==> src/rtl/rll_ctrl_pkg.sv <==
// Shared types and helpers for the RLL key loader: state encoding, default
// widths and the chunk checksum step.
package rll_ctrl_pkg;

  localparam int RLL_KEY_W   = 32;
  localparam int RLL_CHUNK_W = 8;

  typedef enum logic [2:0] {
    IDLE,
    LOAD,
    CHECK,
    ACTIVE,
    LOCKOUT
  } rll_ld_state_t;

  function automatic logic [RLL_CHUNK_W-1:0] xor_chk(
    input logic [RLL_CHUNK_W-1:0] acc,
    input logic [RLL_CHUNK_W-1:0] data
  );
    return acc ^ data;
  endfunction

endpackage

==> src/rtl/rll_key_shadow.sv <==
// Shadow key register filled chunk by chunk, with a write counter and a
// running XOR checksum of everything written since the last clear.
module rll_key_shadow
  import rll_ctrl_pkg::*;
#(
  parameter int KEY_W   = RLL_KEY_W,
  parameter int CHUNK_W = RLL_CHUNK_W
) (
  input  logic               clk,
  input  logic               rst,
  input  logic               clr,
  input  logic               wr_en,
  input  logic [CHUNK_W-1:0] wr_data,
  output logic               full,
  output logic [CHUNK_W-1:0] acc,
  output logic [KEY_W-1:0]   shadow
);

  localparam int N  = KEY_W / CHUNK_W;
  localparam int CW = $clog2(N + 1);

  logic [CW-1:0]      r_cnt;
  logic [CHUNK_W-1:0] r_acc;
  logic [KEY_W-1:0]   r_shadow;
  logic [CHUNK_W-1:0] w_acc_nxt;

  generate
    if (CHUNK_W == RLL_CHUNK_W) begin : g_pkg_chk
      assign w_acc_nxt = xor_chk(r_acc, wr_data);
    end else begin : g_wide_chk
      assign w_acc_nxt = r_acc ^ wr_data;
    end
  endgenerate

  always_ff @(posedge clk) begin
    if (rst || clr) begin
      r_cnt    <= '0;
      r_acc    <= '0;
      r_shadow <= '0;
    end else if (wr_en) begin
      for (int k = 0; k < N; k++) begin
        if (r_cnt == CW'(k)) r_shadow[k*CHUNK_W +: CHUNK_W] <= wr_data;
      end
      r_cnt <= r_cnt + CW'(1);
      r_acc <= w_acc_nxt;
    end
  end

  // High while the next write lands in the last slot.
  assign full   = (r_cnt == CW'(N - 1));
  assign acc    = r_acc;
  assign shadow = r_shadow;

endmodule

==> src/rtl/rll_key_loader.sv <==
// Streams a locking key in chunks, verifies its XOR checksum and drives the
// verified key to the locked netlist; repeated failures latch a lockout.
//   state   | meaning
//   IDLE    | no key, waiting for start
//   LOAD    | accepting key chunks into the shadow register
//   CHECK   | next chunk is the checksum
//   ACTIVE  | verified key driven on key_out
//   LOCKOUT | MAX_FAIL consecutive failures, only rst exits
module rll_key_loader
  import rll_ctrl_pkg::*;
#(
  parameter int KEY_W    = RLL_KEY_W,
  parameter int CHUNK_W  = RLL_CHUNK_W,
  parameter int MAX_FAIL = 3
) (
  input  logic               clk,
  input  logic               rst,
  input  logic               start,
  input  logic [CHUNK_W-1:0] kin_data,
  input  logic               kin_valid,
  output logic               kin_ready,
  output logic [KEY_W-1:0]   key_out,
  output logic               key_valid,
  output logic               busy,
  output logic               err,
  output logic               lockout
);

  localparam int FW = $clog2(MAX_FAIL + 1);

  rll_ld_state_t      r_state;
  logic [FW-1:0]      r_fail_cnt;
  logic [KEY_W-1:0]   r_key_out;
  logic               r_key_valid;
  logic               r_err;
  logic               r_lockout;

  logic [FW-1:0]      w_fail_nxt;
  logic               w_xfer;
  logic               w_clr;
  logic               w_wr_en;
  logic               w_full;
  logic [CHUNK_W-1:0] w_acc;
  logic [KEY_W-1:0]   w_shadow;

  assign kin_ready  = (r_state == LOAD) || (r_state == CHECK);
  assign busy       = kin_ready;
  assign w_xfer     = kin_valid && kin_ready;
  assign w_clr      = start && ((r_state == IDLE) || (r_state == ACTIVE));
  assign w_wr_en    = w_xfer && (r_state == LOAD);
  assign w_fail_nxt = r_fail_cnt + FW'(1);

  rll_key_shadow #(
    .KEY_W   (KEY_W),
    .CHUNK_W (CHUNK_W)
  ) u_shadow (
    .clk     (clk),
    .rst     (rst),
    .clr     (w_clr),
    .wr_en   (w_wr_en),
    .wr_data (kin_data),
    .full    (w_full),
    .acc     (w_acc),
    .shadow  (w_shadow)
  );

  always_ff @(posedge clk) begin
    if (rst) begin
      r_state     <= IDLE;
      r_fail_cnt  <= '0;
      r_key_out   <= '0;
      r_key_valid <= 1'b0;
      r_err       <= 1'b0;
      r_lockout   <= 1'b0;
    end else begin
      r_err <= 1'b0;
      case (r_state)
        IDLE: begin
          if (start) r_state <= LOAD;
        end
        LOAD: begin
          if (w_xfer && w_full) r_state <= CHECK;
        end
        CHECK: begin
          if (w_xfer) begin
            if (kin_data == w_acc) begin
              r_key_out   <= w_shadow;
              r_key_valid <= 1'b1;
              r_fail_cnt  <= '0;
              r_state     <= ACTIVE;
            end else begin
              r_err      <= 1'b1;
              r_fail_cnt <= w_fail_nxt;
              if (w_fail_nxt == FW'(MAX_FAIL)) begin
                r_lockout <= 1'b1;
                r_state   <= LOCKOUT;
              end else begin
                r_state <= IDLE;
              end
            end
          end
        end
        ACTIVE: begin
          // Drop the old key before the first new chunk can arrive.
          if (start) begin
            r_key_out   <= '0;
            r_key_valid <= 1'b0;
            r_state     <= LOAD;
          end
        end
        LOCKOUT: begin
          r_key_out   <= '0;
          r_key_valid <= 1'b0;
        end
        default: r_state <= IDLE;
      endcase
    end
  end

  assign key_out   = r_key_out;
  assign key_valid = r_key_valid;
  assign err       = r_err;
  assign lockout   = r_lockout;

endmodule

==> config.mk <==
export PLATFORM = ihp-sg13g2
export DESIGN_NAME = rll_key_loader
export DESIGN_NICKNAME = d
export VERILOG_FILES = /design/src/rtl/rll_ctrl_pkg.sv /design/src/rtl/rll_key_shadow.sv /design/src/rtl/rll_key_loader.sv
export SDC_FILE = /design/constraint.sdc
export NUM_CORES = 1
export LEC_CHECK = 0
export ABC_AREA = 1
export BUFFER_PORTS_ARGS = -buffer_cell sg13g2_buf_2
export CORE_UTILIZATION = 45
export DETAILED_ROUTE_END_ITERATION = 6
export PLACE_DENSITY = 0.66
export SLEW_MARGIN = 10
export SYNTH_ARGS = -nofsm -noshare
export SYNTH_HDL_FRONTEND = slang
export SYNTH_SLANG_ARGS = --single-unit
==> constraint.sdc <==
create_clock -name clk -period 1.2 [get_ports clk]
set_input_delay 0.24 -clock clk [delete_from_list [all_inputs] [get_ports clk]]
set_output_delay 0.24 -clock clk [all_outputs]
set_load 0.02 [all_outputs]
==> ihp-sg13g2_excerpts/config.mk <==
# Some lines of ihp-sg13g2/config.mk
# The design's config.mk overrides what is set with ?=.
export DONT_USE_CELLS += \
sg13g2_lgcp_1 \
sg13g2_sighold \
sg13g2_slgcp_1 \
sg13g2_dfrbp_2
export IO_PLACER_V ?= Metal2
export IO_PLACER_H ?= Metal3
export MIN_ROUTING_LAYER    ?= Metal2
export MAX_ROUTING_LAYER    ?= Metal5
==> ihp-sg13g2_excerpts/tech.lef <==
# Some lines of ihp-sg13g2/lef/sg13g2_tech.lef
LAYER Metal1
  TYPE ROUTING ;
  DIRECTION HORIZONTAL ;
  PITCH 0.42 ;
  WIDTH 0.16 ;
END Metal1
LAYER Metal2
  TYPE ROUTING ;
  DIRECTION VERTICAL ;
  PITCH 0.48 ;
  WIDTH 0.20 ;
END Metal2
LAYER Metal3
  TYPE ROUTING ;
  DIRECTION HORIZONTAL ;
  PITCH 0.42 ;
  WIDTH 0.20 ;
END Metal3
LAYER Metal4
  TYPE ROUTING ;
  DIRECTION VERTICAL ;
  PITCH 0.48 ;
  WIDTH 0.20 ;
END Metal4
LAYER Metal5
  TYPE ROUTING ;
  DIRECTION HORIZONTAL ;
  PITCH 0.42 ;
  WIDTH 0.20 ;
END Metal5
# Some lines of ihp-sg13g2/lef/sg13g2_stdcell.lef
SITE CoreSite
  CLASS CORE ;
  SIZE 0.48 BY 3.78 ;
END CoreSite
==> ihp-sg13g2_excerpts/setRC.tcl <==
# Some lines of ihp-sg13g2/setRC.tcl
# kohm/um and pF/um, for estimates until the routed wires are extracted.
set_layer_rc -layer Metal2 -resistance 2.53519E-03 -capacitance 1.69121E-04
set_layer_rc -layer Metal3 -resistance 1.54329E-03 -capacitance 1.82832E-04
set_layer_rc -layer Metal4 -resistance 6.31424E-04 -capacitance 1.66454E-04
set_layer_rc -layer Metal5 -resistance 6.84051E-04 -capacitance 8.57431E-05
set_wire_rc -signal -resistance 2.07259E-03 -capacitance 1.73072E-04
set_wire_rc -clock -resistance 2.48603E-03 -capacitance 1.44812E-04
==> ihp-sg13g2_excerpts/cells.lib <==
/* An excerpt, not the whole library; the values are those that the flow read. It holds, for a
   selection of cell families, the type with the most total area after synthesis of the first run.
   It also covers part of the worst setup path after synthesis of the first run. Some of that path's
   arcs have their delay table, with only the index points near the path's slews and loads. Where
   several tables fit an arc's edges, the slowest sets its delay; tables that set no delay on this
   path are left out. The other tables are samples, cut to their first index points. Everything else
   is left out. */
/* ihp-sg13g2/lib/sg13g2_stdcell_typ_1p20V_25C.lib */
library (sg13g2_stdcell_typ_1p20V_25C) {
  delay_model : table_lookup;
  capacitive_load_unit (1,pf);
  leakage_power_unit : "1pW";
  time_unit : "1ns";
  voltage_unit : "1V";
  nom_temperature : 25;
  nom_voltage : 1.2;
  operating_conditions (sg13g2_stdcell_typ_1p20V_25C) {
    process : 1;
    temperature : 25;
    voltage : 1.2;
  }
  power_lut_template (POWER_7x7ds1) {
    variable_1 : input_transition_time;
    variable_2 : total_output_net_capacitance;
  }
  lu_table_template (TIMING_DELAY_7x7ds1) {
    variable_1 : input_net_transition;
    variable_2 : total_output_net_capacitance;
  }
  power_lut_template (passive_POWER_7x1ds1) {
    variable_1 : input_transition_time;
  }
  cell (sg13g2_a21oi_1) {
    area : 9.072;
    cell_leakage_power : 114.477;
    pin (Y) {
      direction : "output";
      function : "!((A1*A2)+B1)";
    }
    pin (A1) {
      direction : "input";
      capacitance : 0.00301392;
    }
    pin (A2) {
      direction : "input";
      capacitance : 0.00304949;
    }
    pin (B1) {
      direction : "input";
      capacitance : 0.00287829;
    }
  }
  cell (sg13g2_a21oi_2) {
    area : 14.5152;
    pin (Y) {
      direction : "output";
      function : "!((A1*A2)+B1)";
      timing () {
        related_pin : "B1";
        timing_sense : negative_unate;
        timing_type : combinational;
        when : "(A1 * !A2)";
        cell_rise (TIMING_DELAY_7x7ds1) {
          index_1 ("0.0186, 0.0966, 0.174");
          index_2 ("0.001, 0.0468");
          values ( \
            "0.0401992, 0.177198", \
            "0.0660543, 0.212434", \
            "0.0811689, 0.246335" \
          );
        }
      }
    }
    pin (A1) {
      direction : "input";
      capacitance : 0.00581304;
    }
    pin (A2) {
      direction : "input";
      capacitance : 0.00608028;
    }
    pin (B1) {
      direction : "input";
      capacitance : 0.00564011;
    }
  }
  cell (sg13g2_buf_4) {
    area : 14.5152;
    pin (X) {
      direction : "output";
      function : "A";
      timing () {
        related_pin : "A";
        timing_sense : positive_unate;
        timing_type : combinational;
        cell_fall (TIMING_DELAY_7x7ds1) {
          index_1 ("0.0186, 0.0966, 0.174");
          index_2 ("0.001, 0.0936, 0.156");
          values ( \
            "0.0624446, 0.126646, 0.162059", \
            "0.0998451, 0.165055, 0.200625", \
            "0.124525, 0.191821, 0.227359" \
          );
        }
      }
    }
    pin (A) {
      direction : "input";
      capacitance : 0.00370215;
    }
  }
  cell (sg13g2_dfrbpq_1) {
    area : 48.9888;
    cell_leakage_power : 510.516;
    pin (Q) {
      direction : "output";
      function : "IQ";
      timing () {
        related_pin : "CLK";
        timing_sense : non_unate;
        timing_type : rising_edge;
        cell_rise (TIMING_DELAY_7x7ds1) {
          index_1 ("0.0186, 0.0966");
          index_2 ("0.001, 0.0234");
          values ( \
            "0.156312, 0.221556", \
            "0.193883, 0.259702" \
          );
        }
      }
    }
    pin (CLK) {
      direction : "input";
      capacitance : 0.00276968;
      internal_power () {
        rise_power (passive_POWER_7x1ds1) {
          index_1 ("0.0186, 0.0966, 0.174");
          values ( \
            "0.0110468, 0.0106605, 0.0106869" \
          );
        }
      }
    }
    pin (D) {
      direction : "input";
      capacitance : 0.00141962;
    }
    pin (RESET_B) {
      direction : "input";
      capacitance : 0.00508666;
    }
    ff (IQ,IQN) {
      clear : "RESET_B'";
      clocked_on : "CLK";
      next_state : "D";
    }
  }
  cell (sg13g2_inv_4) {
    area : 10.8864;
    pin (Y) {
      direction : "output";
      function : "!(A)";
      timing () {
        related_pin : "A";
        timing_sense : negative_unate;
        timing_type : combinational;
        cell_fall (TIMING_DELAY_7x7ds1) {
          index_1 ("0.0186, 0.0966");
          index_2 ("0.001, 0.0936, 0.156");
          values ( \
            "0.0162646, 0.0721143, 0.106943", \
            "0.0319803, 0.117677, 0.155566" \
          );
        }
      }
    }
    pin (A) {
      direction : "input";
      capacitance : 0.0112211;
    }
  }
  cell (sg13g2_nand2_2) {
    area : 10.8864;
    pin (Y) {
      direction : "output";
      function : "!(A*B)";
      timing () {
        related_pin : "A";
        timing_sense : negative_unate;
        timing_type : combinational;
        cell_fall (TIMING_DELAY_7x7ds1) {
          index_1 ("0.0186, 0.0966, 0.174");
          index_2 ("0.001, 0.0468, 0.078");
          values ( \
            "0.027759, 0.128487, 0.194985", \
            "0.0486642, 0.169885, 0.237191", \
            "0.0604594, 0.205843, 0.277278" \
          );
        }
      }
    }
    pin (A) {
      direction : "input";
      capacitance : 0.00559162;
    }
    pin (B) {
      direction : "input";
      capacitance : 0.00571313;
    }
  }
  cell (sg13g2_nand3_1) {
    area : 9.072;
    cell_leakage_power : 87.1848;
    pin (Y) {
      direction : "output";
      function : "!(A*B*C)";
      internal_power () {
        related_pin : "C";
        rise_power (POWER_7x7ds1) {
          index_1 ("0.0186, 0.0966, 0.174");
          index_2 ("0.001, 0.0234, 0.039");
          values ( \
            "0.00232837, 0.00234017, 0.00230095", \
            "0.00211818, 0.00223454, 0.0022288", \
            "0.00217747, 0.0021787, 0.00221017" \
          );
        }
      }
    }
    pin (A) {
      direction : "input";
      capacitance : 0.00287977;
    }
    pin (B) {
      direction : "input";
      capacitance : 0.00300949;
    }
    pin (C) {
      direction : "input";
      capacitance : 0.00297917;
    }
  }
  cell (sg13g2_nor4_2) {
    area : 21.7728;
    pin (Y) {
      direction : "output";
      function : "!(A+B+C+D)";
      timing () {
        related_pin : "D";
        timing_sense : negative_unate;
        timing_type : combinational;
        cell_rise (TIMING_DELAY_7x7ds1) {
          index_1 ("0.0186, 0.0966");
          index_2 ("0.001, 0.0468");
          values ( \
            "0.0622659, 0.339914", \
            "0.0865372, 0.365531" \
          );
        }
      }
    }
    pin (A) {
      direction : "input";
      capacitance : 0.00575888;
    }
    pin (B) {
      direction : "input";
      capacitance : 0.00571716;
    }
    pin (C) {
      direction : "input";
      capacitance : 0.00567206;
    }
    pin (D) {
      direction : "input";
      capacitance : 0.00553397;
    }
  }
  cell (sg13g2_o21ai_1) {
    area : 9.072;
    pin (Y) {
      direction : "output";
      function : "!((A1+A2)*B1)";
      timing () {
        related_pin : "A2";
        timing_sense : negative_unate;
        timing_type : combinational;
        cell_fall (TIMING_DELAY_7x7ds1) {
          index_1 ("0.0186, 0.0966");
          index_2 ("0.001, 0.0234");
          values ( \
            "0.0393224, 0.133673", \
            "0.0625656, 0.168741" \
          );
        }
      }
    }
    pin (A1) {
      direction : "input";
      capacitance : 0.00337155;
    }
    pin (A2) {
      direction : "input";
      capacitance : 0.0033406;
    }
    pin (B1) {
      direction : "input";
      capacitance : 0.00320963;
    }
  }
}
# Word-level counts from Yosys, hierarchy flattened
# Index checks and enable logic that the tools add are counted.
# totals
ff_bits,83
inputBits,12
out_inout_bits,37
elab_cells,69
# op_classes
n_addsub,2
n_eq_ne,14
n_mux,16
n_bitwise,5
n_reduce_logical,20
# ops
op,n
$mux W32,3
$pmux W32 S3,1
$mux W3,5
$eq A3 B2 Y1 const B,4
$pmux W3 S4,1
$reduce_and A4 Y1,3
$reduce_and A2 Y1,5
$eq A8 B8 Y1,1
$xor A8 B8 Y8,1
$eq A3 B1 Y1 const B,2
$logic_not A3 Y1,2
$ne A2 B1 Y1 const B,3
$logic_and A1 B1 Y1,4
$mux W1,4
$ne A2 B2 Y1 const B,2
$not A1 Y1,4
$add A3 B1 Y3 const B,1
$eq A3 B3 Y1 const B,1
$logic_or A1 B1 Y1,3
$pmux W1 S3,1
$reduce_bool A3 Y1,1
$reduce_or A3 Y1,1
$add A2 B1 Y2 const B,1
$eq A2 B2 Y1 const B,1
2 further kinds,2

# Logic depth before layout (Yosys ltp)
# Gate-level depths: netlist of the first run.
# depth
word_depth,6
mapped_depth,10
mapped_depth_nobuf,9

# Cells and area by module
# Synthesis of the first run repeated with hierarchy kept, for this count alone.
# hier_totals
hier_cells,523
area_unflattened_um2,7820.0
# by_module_without_submodules
mod,n_inst,cells_each,area_each_um2,seq_area_each_um2
rll_key_loader,1,285,4042.4,1959.6
rll_key_shadow,1,238,3777.6,2106.5

# Worst setup path after synthesis of the first run
# No wires, ideal clock.
# synth_path
kind,reg2reg
startpoint,reg r_state[0]
endpoint,"reg u_shadow.r_shadow[22], in the netlist u_shadow.shadow[22]"
setup_time_ns,0.122
t_arrival_ns,1.023
required_time_ns,1.078
slack_ns,0.056
stages_incl_launch_ff,9
path_buffers,2
synth_period_minus_slack_ns,1.144
path_cell_list,dfrbpq_1 -> inv_4 -> nor3_2 -> nand2_2 -> buf_4 -> nor4_2 -> buf_8 -> o21ai_1 -> a21oi_2
# synth_via
elab_chain_cells,5
word_cells_on_any_way,11
cone_classes,eq/ne (3); reduce/logical (8)
# synth_rtl
item,line,rtl
from (decl),rll_key_loader.sv:31,rll_ld_state_t r_state;
from (signal assigned),rll_key_loader.sv:69,r_state <= IDLE;
from (signal assigned),rll_key_loader.sv:79,if (start) r_state <= LOAD;
from (signal assigned),rll_key_loader.sv:82,if (w_xfer && w_full) r_state <= CHECK;
$eq A3 B1 Y1 or $eq A3 B2 Y1 (tied branches),"rll_key_loader.sv:46, rll_key_loader.sv:50",
$logic_or A1 B1 Y1,rll_key_loader.sv:46,assign kin_ready = (r_state == LOAD) || (r_state == CHECK);
$logic_and A1 B1 Y1,rll_key_loader.sv:48,assign w_xfer = kin_valid && kin_ready;
$logic_and A1 B1 Y1,rll_key_loader.sv:50,assign w_wr_en = w_xfer && (r_state == LOAD);
$reduce_and A2 Y1 (no line),--,
"to (signal, indexed assignment)",rll_key_shadow.sv:42,if (r_cnt == CW'(k)) r_shadow[k*CHUNK_W +: CHUNK_W] <= wr_data;
to (decl),rll_key_shadow.sv:24,logic [KEY_W-1:0] r_shadow;
# Parallel ways exist; a longest one is shown, timed or not.
# A chain may end at the register's enable or synchronous reset.

# Worst setup path in the final report of the first run
# layout_path
startpoint,reg r_state[1]
endpoint,"reg r_key_out[11], in the netlist key_out[11]"
# layout_via
elab_chain_cells,5
word_cells_on_any_way,12
cone_classes,eq/ne (7); mux (1); reduce/logical (4)
# layout_rtl
item,line,rtl
$eq A3 B1 Y1 or $eq A3 B2 Y1 (tied branches),"rll_key_loader.sv:46, rll_key_loader.sv:77",
$logic_or A1 B1 Y1,rll_key_loader.sv:46,
$logic_and A1 B1 Y1,rll_key_loader.sv:48,
$ne A2 B2 Y1 (no line),--,
$reduce_and A4 Y1 (no line),--,
to (signal assigned),rll_key_loader.sv:87,r_key_out <= w_shadow;
to (decl),rll_key_loader.sv:33,logic [KEY_W-1:0] r_key_out;
# Parallel ways exist; a longest one is shown, timed or not.

# Cells and area after synthesis of the first run, for the excerpt's cell types
# synth_cells_by_type
cell_type,n,area_um2
dfrbpq_1,83,4066.1
nand3_1,69,626.0
a21oi_1,48,435.5
o21ai_1,36,326.6
buf_4,5,72.6
nor4_2,2,43.5
a21oi_2,2,29.0
nand2_2,2,21.8
inv_4,1,10.9
types not in the excerpt (16),245,1865.2
total,493,7497.1

# Slew, load and delay along the worst setup path after synthesis of the first run
# No wires, ideal clock.
# synth_path_start
kind,reg2reg
launch_clock_arrival_ns,0.0000
# synth_arcs
cell_type,arc,edge_in_out,in_slew_ns,load_cap_pF,cell_delay_ns
dfrbpq_1,CLK->Q,rise->rise,0.0000,0.0144,0.1863
inv_4,A->Y,rise->fall,0.0686,0.0139,0.0368
nor3_2,C->Y,fall->rise,0.0252,0.0115,0.0960
nand2_2,A->Y,rise->fall,0.1101,0.0089,0.0724
buf_4,A->X,fall->fall,0.0542,0.0330,0.1018
nor4_2,D->Y,fall->rise,0.0406,0.0299,0.2444
buf_8,A->X,rise->rise,0.3074,0.0380,0.1646
o21ai_1,A2->Y,rise->fall,0.0447,0.0055,0.0668
a21oi_2,B1->Y,fall->rise,0.0543,0.0014,0.0533
# synth_path_end
t_arrival_ns,1.0225
required_time_ns,1.0784
slack_ns,0.0558

==> reports/metrics.yaml, run 1 <==
status:
  status: "complete, but fails checks"
  failed_checks: "fanout limit, setup timing"
floorplan:
  core_area_mm2: 0.0160
  die_area_mm2: 0.0269
  nWellTaps: 0
  dieWidth_um: 164
  die_h_um: 164
  start_util_pct: 46.7
  io_pins: 49
  rows: 33
synthesis:
  synth_cell_types: 25
  synth_compound_area_share_pct: 10.7
  ys_seq_area_share_pct: 54.2
  ys_warn_count: 1
  synth-seq-cells: 83
  netlist_area_mm2: 0.00750
  muxShareOfSynthArea_pct: 0
  synthSimpleGateAreaFrac_pct: 25.1
  syn_avg_cell_area_um2: 15.2
  synthXorXnorAreaFrac_pct: 1.55
  syn_inst: 493
  synth_comb_area_leader: "simple AND/OR/NAND/NOR gates"
placed_design:
  hpwl_mm: 10.6
  gp_congestion: 0.473
  numPortBuffers: 48
  dp_cells: 672
timing:
  fin_crit_sh_pct: 108
  fin_tns_setup_ns: -2.96
  fmax_mhz: 770
  setup_viol: 50
  tightest_slew_ns: 0.210
  worst_slack_ns: -0.0990
  slew_violations: 0
  finalHoldViolCount: 0
  rsz0062_at_grt: "yes"
  drv_fanout: 1
  period_needed_ns: 1.30
  slew_headroom_pct: 91.6
  fin_skew_ns: 0.00509
setup_path:
  rr_worst_depth: 11
  cpMaxStageDelayCell: "dfrbpq_2"
  critPathMaxFanout: 4
  cp-end-kind: "register"
  cp_top_family: "buffers and inverters"
  critPathLaunchType: "register"
  crit_arrival_ns: 1.52
  cp.depth: 11
  worst_path_largest_cell_delay_ns: 0.20
  worstPathRequired_ns: 1.42
  path_cells: "buf_2 -> nand3_1 -> inv_1 -> a22oi_1 -> buf_4 -> buf_8 -> nand2_2 -> buf_8 -> buf_2 -> nand3_1 -> nor2b_1"
  path_class: "reg -> reg"
  cp_num_buf_inv: 6
finish:
  stdcell_count: 724
  layout_common_cells: "tiehi, dfrbpq_1, nand2_1, nand3_1, inv_1"
  multi_input_area_mm2: 0.00288
  final_nets: 725
  layout_commonest_cell: "tiehi"
  drive_above_1_share_pct: 21.3
  nFillCells: 822
  diodes: 0
  register_area_mm2: 0.00407
  syn2layout_area_growth_pct: 35.5
routing:
  wl_metal2_mm: 8.00
  drtAntennaViolNets: 0
  metal4_length_um: 429
  routedWlPerCell_um: 20.0
  routed-wl-metal3_mm: 6.05
  firstDrtPassIters: 4
  viasPerCell: 5.19
  drt_iter0_drc: 216
  drc: 0
  drt_wl_total_mm: 14.5
  vias: 3756
  dr.max_layer_used: "Metal4"
power:
  powerDensity_mw_per_mm2: 805
  irDropWorstVdd_uv: 16900
  pwr-share-clk_pct: 22.1
  combPwrFrac_pct: 26.1
  p_sw_mw: 1.95
  power_mw: 8.18
  seq_power_share_pct: 51.8
  sw_frac_of_total_pct: 23.9
  intPower_mw: 6.23
  leakagePower_nw: 436
cts:
  cts_tree: "done"
  cts_buffers: 17
  insertion_delay_ns: 0.34
  h-tree-depth: 4
  cts_num_sinks: 83
  clock_path_buffers: 2
  path_clk_slew_ns: 0.04
  cts-root-buf: "buf_4"
min_path:
  hp-class: "in -> reg"
  worstHoldPathCells: 2
grt:
  first_global_vias: 3799
  grt_first_pass_wirelength_mm: 22.6
  grt_max_degree: 17
  track_usage_pct: 7.38
  antenna_found_initial: 0
  grt_overflow_total: 0
flow_run:
  maxCapViolCount: 0
==> cells by family after synthesis <==
group                  count (synthesis)
buffers and inverters                 90
AO/OA/AOI/OAI                         87
AND/OR/NAND/NOR                      224
flip-flops                            83
other                                  1
XOR/XNOR                               8
==> path summary, 6_finish.rpt <==
kind              startpoint     endpoint  slack (ns)
setup reg to reg  r_state[1]  key_out[11]        -0.1
setup / recovery  r_state[1]  key_out[11]        -0.1
hold / removal           rst   r_state[2]         0.1
hold reg to reg      lockout      lockout        0.29
==> what timing repair did <==
action,4_1_cts,5_1_grt
gates resized for setup,39,42
hold buffers,0,0
gates cloned,0,0
setup buffers,9,14
endpoints found under the setup margin,38,78
endpoints found under the hold margin,0,0
pin swaps,8,12
==> synth_stat cells, drive strengths merged <==
master	n	area (um2)
inv	59	327
nor2b	35	318
nor4	3	54.4
nor3	2	25.4
buf	31	298
xnor2	8	116
o21ai	36	327
nand4	2	21.8
nor2	27	203
dfrbpq	83	4070
a21oi	50	464
a22oi	1	10.8
nand2	85	624
nand3	69	626
nand2b	1	9.07
tiehi	1	7.26
==> registers in the layout (all words and copies together), names as in the netlist <==
register / flops
lockout: 1
r_state: 3
u_shadow.r_cnt: 3
u_shadow.shadow: 32
key_out: 32
r_fail_cnt: 2
key_valid: 1
u_shadow.acc: 8
err: 1
==> cell type report <==
cell class,count,area share [%]
clock buffer,17,3.86
clock inverter,13,0.697
inverter,59,3.32
multi-input combinational,319,28.3
sequential,83,40.1
tie,83,5.93
timing repair buffer,150,17.8
==> worst register-to-register path: cells and delay by family, from the launching register on <==
family | cells | stage delay [ns]
flops | 1 | 0.20
buf+inv | 6 | 0.54
compound gates | 1 | 0.08
simple gates | 4 | 0.38
==> power by group through the flow <==
stage                     clock network (mW)  logic, mW  registers [mW]
final                                   1.81       2.13            4.24
after global routing                    1.95       2.33            4.26
after floorplan                            0       1.03            4.35
after global placement                     0       1.63            4.26
after detailed placement                   0       1.67            4.27
after CTS                               1.84       1.93            4.24
==> per-layer routing <==
layer / up-vias / track usage (%)
Metal4: 0 / 0.391
Metal2: 1656 / 18.7
Metal5: - / 0
Metal1: 2028 / -
Metal3: 72 / 11.3
==> stage by stage <==
| step | worst slack (ns) | util, % | hold slack, ns | area (um2) |
|---|---|---|---|---|
| CTS | -0.0243 | 61.0 | 0.0801 | 9780 |
| detailed placement | -0.271 | 56.2 | 0.285 | 9010 |
| finish | -0.0990 | 63.3 | 0.0955 | 10200 |
| floorplan | 0.0559 | - | 0.266 | 8090 |
| global route | -0.166 | 63.3 | 0.0831 | 10200 |
| global placement | -0.159 | 56.1 | 0.280 | 9000 |
Note: power is estimated with default switching activity, not from simulation.
==> inputs of run 2 (changes only) <==
--- a/config.mk
+++ b/config.mk
@@ -7,7 +7,9 @@
 export LEC_CHECK = 0
 export ABC_AREA = 1
 export BUFFER_PORTS_ARGS = -buffer_cell sg13g2_buf_2
+export CORE_MARGIN = 18
 export CORE_UTILIZATION = 45
+export CTS_CLUSTER_SIZE = 4
 export DETAILED_ROUTE_END_ITERATION = 6
 export PLACE_DENSITY = 0.66
 export SLEW_MARGIN = 10
==> reports/metrics.yaml, run 2 (synthesis results as in run 1) <==
floorplan:
  start_util_pct: 46.7
  rows: 33
  io_pins: 49
  die_h_um: 165
  dieWidth_um: 165
  core_area_mm2: 0.0160
  nWellTaps: 0
  die_area_mm2: 0.0272
routing:
  drt_iter0_drc: 206
  vias: 3764
  drtAntennaViolNets: 0
  viasPerCell: 5.05
  firstDrtPassIters: 4
  drt_wl_total_mm: 14.8
  routedWlPerCell_um: 19.9
  drc: 0
grt:
  antenna_found_initial: 0
  grt_overflow_total: 0
  grt_max_degree: 17
  first_global_vias: 3861
  grt_first_pass_wirelength_mm: 22.8
  track_usage_pct: 7.33
cts:
  clock_path_buffers: 2
  cts_tree: "done"
  cts-root-buf: "buf_4"
  ctsHoldBuffers: 0
  path_clk_slew_ns: 0.04
  cts_num_sinks: 83
  cts_buffers: 17
  h-tree-depth: 4
  insertion_delay_ns: 0.34
setup_path:
  crit_arrival_ns: 1.02
  cp-end-kind: "primary output"
  worstPathRequired_ns: 0.96
  critPathMaxFanout: 4
  path_class: "reg -> out"
  critPathLaunchType: "register"
  rr_worst_depth: 10
  reg2reg_from: "r_state[1]"
  r2r_setup_slack_ns: -0.04
  critPathLaunch: "r_state[1]"
  r2r-end: "r_state[0]"
  crit_end: "busy"
power:
  combPwrFrac_pct: 27.2
  p_sw_mw: 1.97
  powerDensity_mw_per_mm2: 795
  leakagePower_nw: 422
  seq_power_share_pct: 51.1
  power_mw: 8.30
  pwr-share-clk_pct: 21.7
  intPower_mw: 6.32
  sw_frac_of_total_pct: 23.7
  irDropWorstVdd_uv: 9060
finish:
  drive_above_1_share_pct: 23.2
  diodes: 0
  layout_common_cells: "tiehi, dfrbpq_1, nand2_1, buf_2, nand3_1"
  syn2layout_area_growth_pct: 39.2
  layout_commonest_cell: "tiehi"
  final_nets: 746
  nFillCells: 819
  final_area_mm2: 0.0104
placed_design:
  placed_area_mm2: 0.00908
  place_ws_ns: -0.131
  numPortBuffers: 48
  hpwl_mm: 10.5
  gp_congestion: 0.474
min_path:
  hp-class: "in -> reg"
  worstHoldPathCells: 2
status:
  failed_checks: "fanout limit, setup timing"
  status: "complete, but fails checks"
timing:
  slew_headroom_pct: 91.1
  drv_fanout: 1
  slew_violations: 0
  period_needed_ns: 1.26
  setup_viol: 19
  finalHoldViolCount: 0
  fmax_mhz: 795
  hold_slack_ns: 0.0766
  fin_skew_ns: 0.00284
  rsz0062_at_grt: "yes"
  worst_slack_ns: -0.0578
  tightest_slew_ns: 0.223
  fin_crit_sh_pct: 105
flow_run:
  maxCapViolCount: 0
[run 2: cell types whose count changed in the layout (fill, tap and decap cells not counted), moves of 2 or more]
| cell | delta |
|---|---|
| inv_1 | -2 |
| inv_2 | +3 |
| nand2_1 | -5 |
| buf_2 | +5 |
| buf_16 | -2 |
| buf_1 | +9 |
| nand2_2 | +5 |
| buf_8 | +13 |
| buf_4 | -4 |
[run 2: what timing repair did]
action | CTS | global route
hold endpoints to repair | 0 | 0
pin swaps | 4 | 18
setup endpoints to repair | 64 | 82
gates resized for setup | 18 | 91
setup buffers | 6 | 26
[run 2: layer usage]
layer   global-route usage (%)  vias up  wire [um]  share of wire, %
Metal1                       -     2071          -                 -
Metal2                    18.5     1618       8140                55
Metal3                    11.2       75       6090                41
Metal4                   0.421        0        568               3.8
Metal5                       0        -          0                 0
[run 2: worst min-delay path by stage]
| stage | from | end | slack [ns] |
|---|---|---|---|
| floorplan | u_shadow.shadow[4] | u_shadow.shadow[4] | 0.27 |
| global placement | key_valid | key_valid | 0.28 |
| detailed placement | lockout | lockout | 0.28 |
| CTS | rst | lockout | 0.05 |
| global route | rst | lockout | 0.06 |
| finish | rst | r_state[2] | 0.08 |
[run 2: stage by stage]
step,setup TNS (ns),utilization [%],std cells
after floorplan,0,-,575
after CTS,-0.0224,60.3,721
after detailed placement,-3.30,56.6,685
final,-0.311,65.0,745
after global placement,-2.58,56.6,685
after global routing,-4.61,65.0,745
[run 2: critical path, stage by stage, from the launching register on]
cell and delay, ns:
dfrbpq_2 0.20, buf_1 0.08, nor3_2 0.12, buf_1 0.11, inv_2 0.03, nand2_2 0.04, buf_2 0.10
[run 2: final cells by class]
| cell class | count | area (um2) | share of cell area (%) |
|---|---|---|---|
| Sequential cell | 83 | 4070 | 39.0 |
| Multi-Input combinational cell | 319 | 2890 | 27.7 |
| Timing Repair Buffer | 171 | 2070 | 19.9 |
| Tie cell | 83 | 602 | 5.77 |
| Clock buffer | 17 | 392 | 3.76 |
| Inverter | 59 | 337 | 3.23 |
| Clock inverter | 13 | 70.8 | 0.678 |
[run 2: power groups by stage]
stage | combinational, mW | sequential (mW) | clock [mW]
2_1_floorplan | 1.03 | 4.35 | 0
3_3_place_gp | 1.67 | 4.27 | 0
3_5_place_dp | 1.70 | 4.27 | 0
4_1_cts | 1.79 | 4.23 | 1.84
5_1_grt | 2.47 | 4.26 | 1.94
6_report | 2.26 | 4.24 | 1.80
==> inputs of run 3 (changes only) <==
--- a/config.mk
+++ b/config.mk
@@ -5,7 +5,6 @@
 export SDC_FILE = /design/constraint.sdc
 export NUM_CORES = 1
 export LEC_CHECK = 0
-export ABC_AREA = 1
 export BUFFER_PORTS_ARGS = -buffer_cell sg13g2_buf_2
 export CORE_MARGIN = 18
 export CORE_UTILIZATION = 45
==> reports/metrics.yaml, run 3 <==
synthesis:
  ys_seq_area_share_pct: 54.3
  synth_top_area_share_pct: 54.3
  netlist_area_mm2: 0.00748
  synth-seq-cells: 83
  yosysTopAreaCell: "dfrbpq_1"
  synth_commonest_cells: "dfrbpq_1, and2_1, nand2_1"
  synth_most_common_cell: "dfrbpq_1"
  ys_warn_count: 1
  synthTopCellsByArea: "dfrbpq_1, mux2_1, and2_1, a21oi_1, nand2_1"
  syn_inst: 405
  synthFlopType: "dfrbpq_1"
  synth_cell_types: 30
  syn_avg_cell_area_um2: 18.5
timing:
  finalHoldViolCount: 0
  slew_violations: 0
  fin_crit_sh_pct: 98.3
  period_needed_ns: 1.18
  drv_fanout: 1
  fin_skew_ns: 0.00488
  slew_headroom_pct: 92.4
  setup_viol: 0
  fmax_mhz: 848
  tightest_slew_ns: 0.190
  rsz0062_at_grt: "yes"
  worst_slack_ns: 0.0202
status:
  status: "complete, but fails checks"
  failed_checks: "fanout limit"
power:
  seq_power_share_pct: 64.9
  intPower_mw: 4.90
  pwr-share-clk_pct: 30.7
  power_mw: 5.82
  p_sw_mw: 0.922
  leakagePower_nw: 466
  sw_frac_of_total_pct: 15.8
  powerDensity_mw_per_mm2: 624
  irDropWorstVdd_uv: 8000
  combPwrFrac_pct: 4.4
setup_path:
  critPathMaxFanout: 6
  cp-end-kind: "primary output"
  critPathLaunchType: "register"
  worst_path_largest_cell_delay_ns: 0.23
  rr_worst_depth: 6
  cp_num_buf_inv: 1
  cpMaxStageDelayCell: "dfrbpq_2"
  path_class: "reg -> out"
  path_cells: "nor2b_2 -> nor2_1 -> nor2_2 -> buf_2"
  crit_arrival_ns: 0.94
  worstPathRequired_ns: 0.96
  cp.depth: 4
  cp_top_family: "simple AND/OR/NAND/NOR gates"
finish:
  layout_common_cells: "tiehi, dfrbpq_1, buf_2, and2_1, buf_1"
  drive_above_1_share_pct: 18.2
  diodes: 0
  layout_commonest_cell: "tiehi"
  final_nets: 605
  syn2layout_area_growth_pct: 24.7
floorplan:
  nWellTaps: 0
  die_area_mm2: 0.0272
  core_area_mm2: 0.0160
  die_h_um: 165
  io_pins: 49
  dieWidth_um: 165
  rows: 33
  start_util_pct: 46.6
grt:
  grt_overflow_total: 0
  grt_max_degree: 17
  antenna_found_initial: 0
  track_usage_pct: 6.79
  first_global_vias: 3293
  grt_first_pass_wirelength_mm: 20.8
cts:
  cts_num_sinks: 83
  h-tree-depth: 4
  insertion_delay_ns: 0.33
  path_clk_slew_ns: 0.03
  cts-root-buf: "buf_4"
  clock_path_buffers: 2
  cts_tree: "done"
  cts_buffers: 17
routing:
  drt_iter0_drc: 154
  drt_wl_total_mm: 13.0
  drc: 0
  firstDrtPassIters: 4
  drtAntennaViolNets: 0
  viasPerCell: 5.08
  routedWlPerCell_um: 21.5
  vias: 3066
placed_design:
  place_ws_ns: -0.0553
  numPortBuffers: 48
  hpwl_mm: 9.81
  gp_congestion: 0.475
min_path:
  worstHoldPathCells: 2
  hp-class: "in -> reg"
flow_run:
  maxCapViolCount: 0
[run 3: power groups by stage]
| stage | sequential [mW] | clock [mW] | combinational [mW] |
|---|---|---|---|
| 3_5_place_dp | 3.82 | 0 | 0.243 |
| 4_1_cts | 3.77 | 1.84 | 0.247 |
| 5_1_grt | 3.77 | 1.95 | 0.286 |
| 2_1_floorplan | 3.81 | 0 | 0.147 |
| 6_report | 3.78 | 1.79 | 0.255 |
| 3_3_place_gp | 3.82 | 0 | 0.241 |
[run 3: layout make-up]
| type | count | area (um2) |
|---|---|---|
| flip-flops and latches | 83 | 4080 |
| fillers | 874 | 6710 |
| clock buffers | 17 | 392 |
| repair buffers | 115 | 1080 |
| inverters | 4 | 21.8 |
| tie cells | 83 | 602 |
| clock inverters | 13 | 70.8 |
| multi-input cells | 289 | 3090 |
[run 3: repair_timing]
action                                  in CTS  in global routing
endpoints found under the setup margin       2                 32
hold buffers                                 0                  0
resized for setup                            5                  9
setup buffers                                1                  6
endpoints found under the hold margin        0                  0
pin swaps                                    0                  4
[run 3: path summary, 6_finish.rpt]
path / start / endpoint / slack (ns)
min: rst / err / 0.08
min reg2reg: lockout / lockout / 0.29
max: r_state[1] / kin_ready / 0.02
max reg2reg: u_shadow.acc[3] / key_out[27] / 0.04
[run 3: cells by family after synthesis]
kind of cell / count (synthesis) / share of synthesized area, %
buffers and inverters: 32 / 4.44
xor gates and xnor gates: 18 / 3.49
AOI/OAI and AO/OA: 55 / 6.86
other: 1 / 0.0970
DFF: 83 / 54.3
muxes: 33 / 8.07
and+or+nand+nor: 183 / 22.7
[run 3: per-layer routing]
layer   wire length (um)  GRT usage (%)
Metal2              7690           18.0
Metal5                 4              0
Metal4               116              0
Metal3              5140           10.1
[run 3: per-stage QoR]
| step | TNS (ns) | std cells | hold slack (ns) | instance area [um2] | util (%) |
|---|---|---|---|---|---|
| floorplan | 0 | 487 | 0.277 | 8080 | - |
| CTS | 0 | 598 | 0.0589 | 9270 | 57.8 |
| finish | 0 | 604 | 0.0768 | 9330 | 58.2 |
| detailed placement | -1.33 | 567 | 0.276 | 8790 | 54.8 |
| global placement | -0.834 | 567 | 0.276 | 8790 | 54.8 |
| global route | -0.125 | 604 | 0.0573 | 9330 | 58.2 |
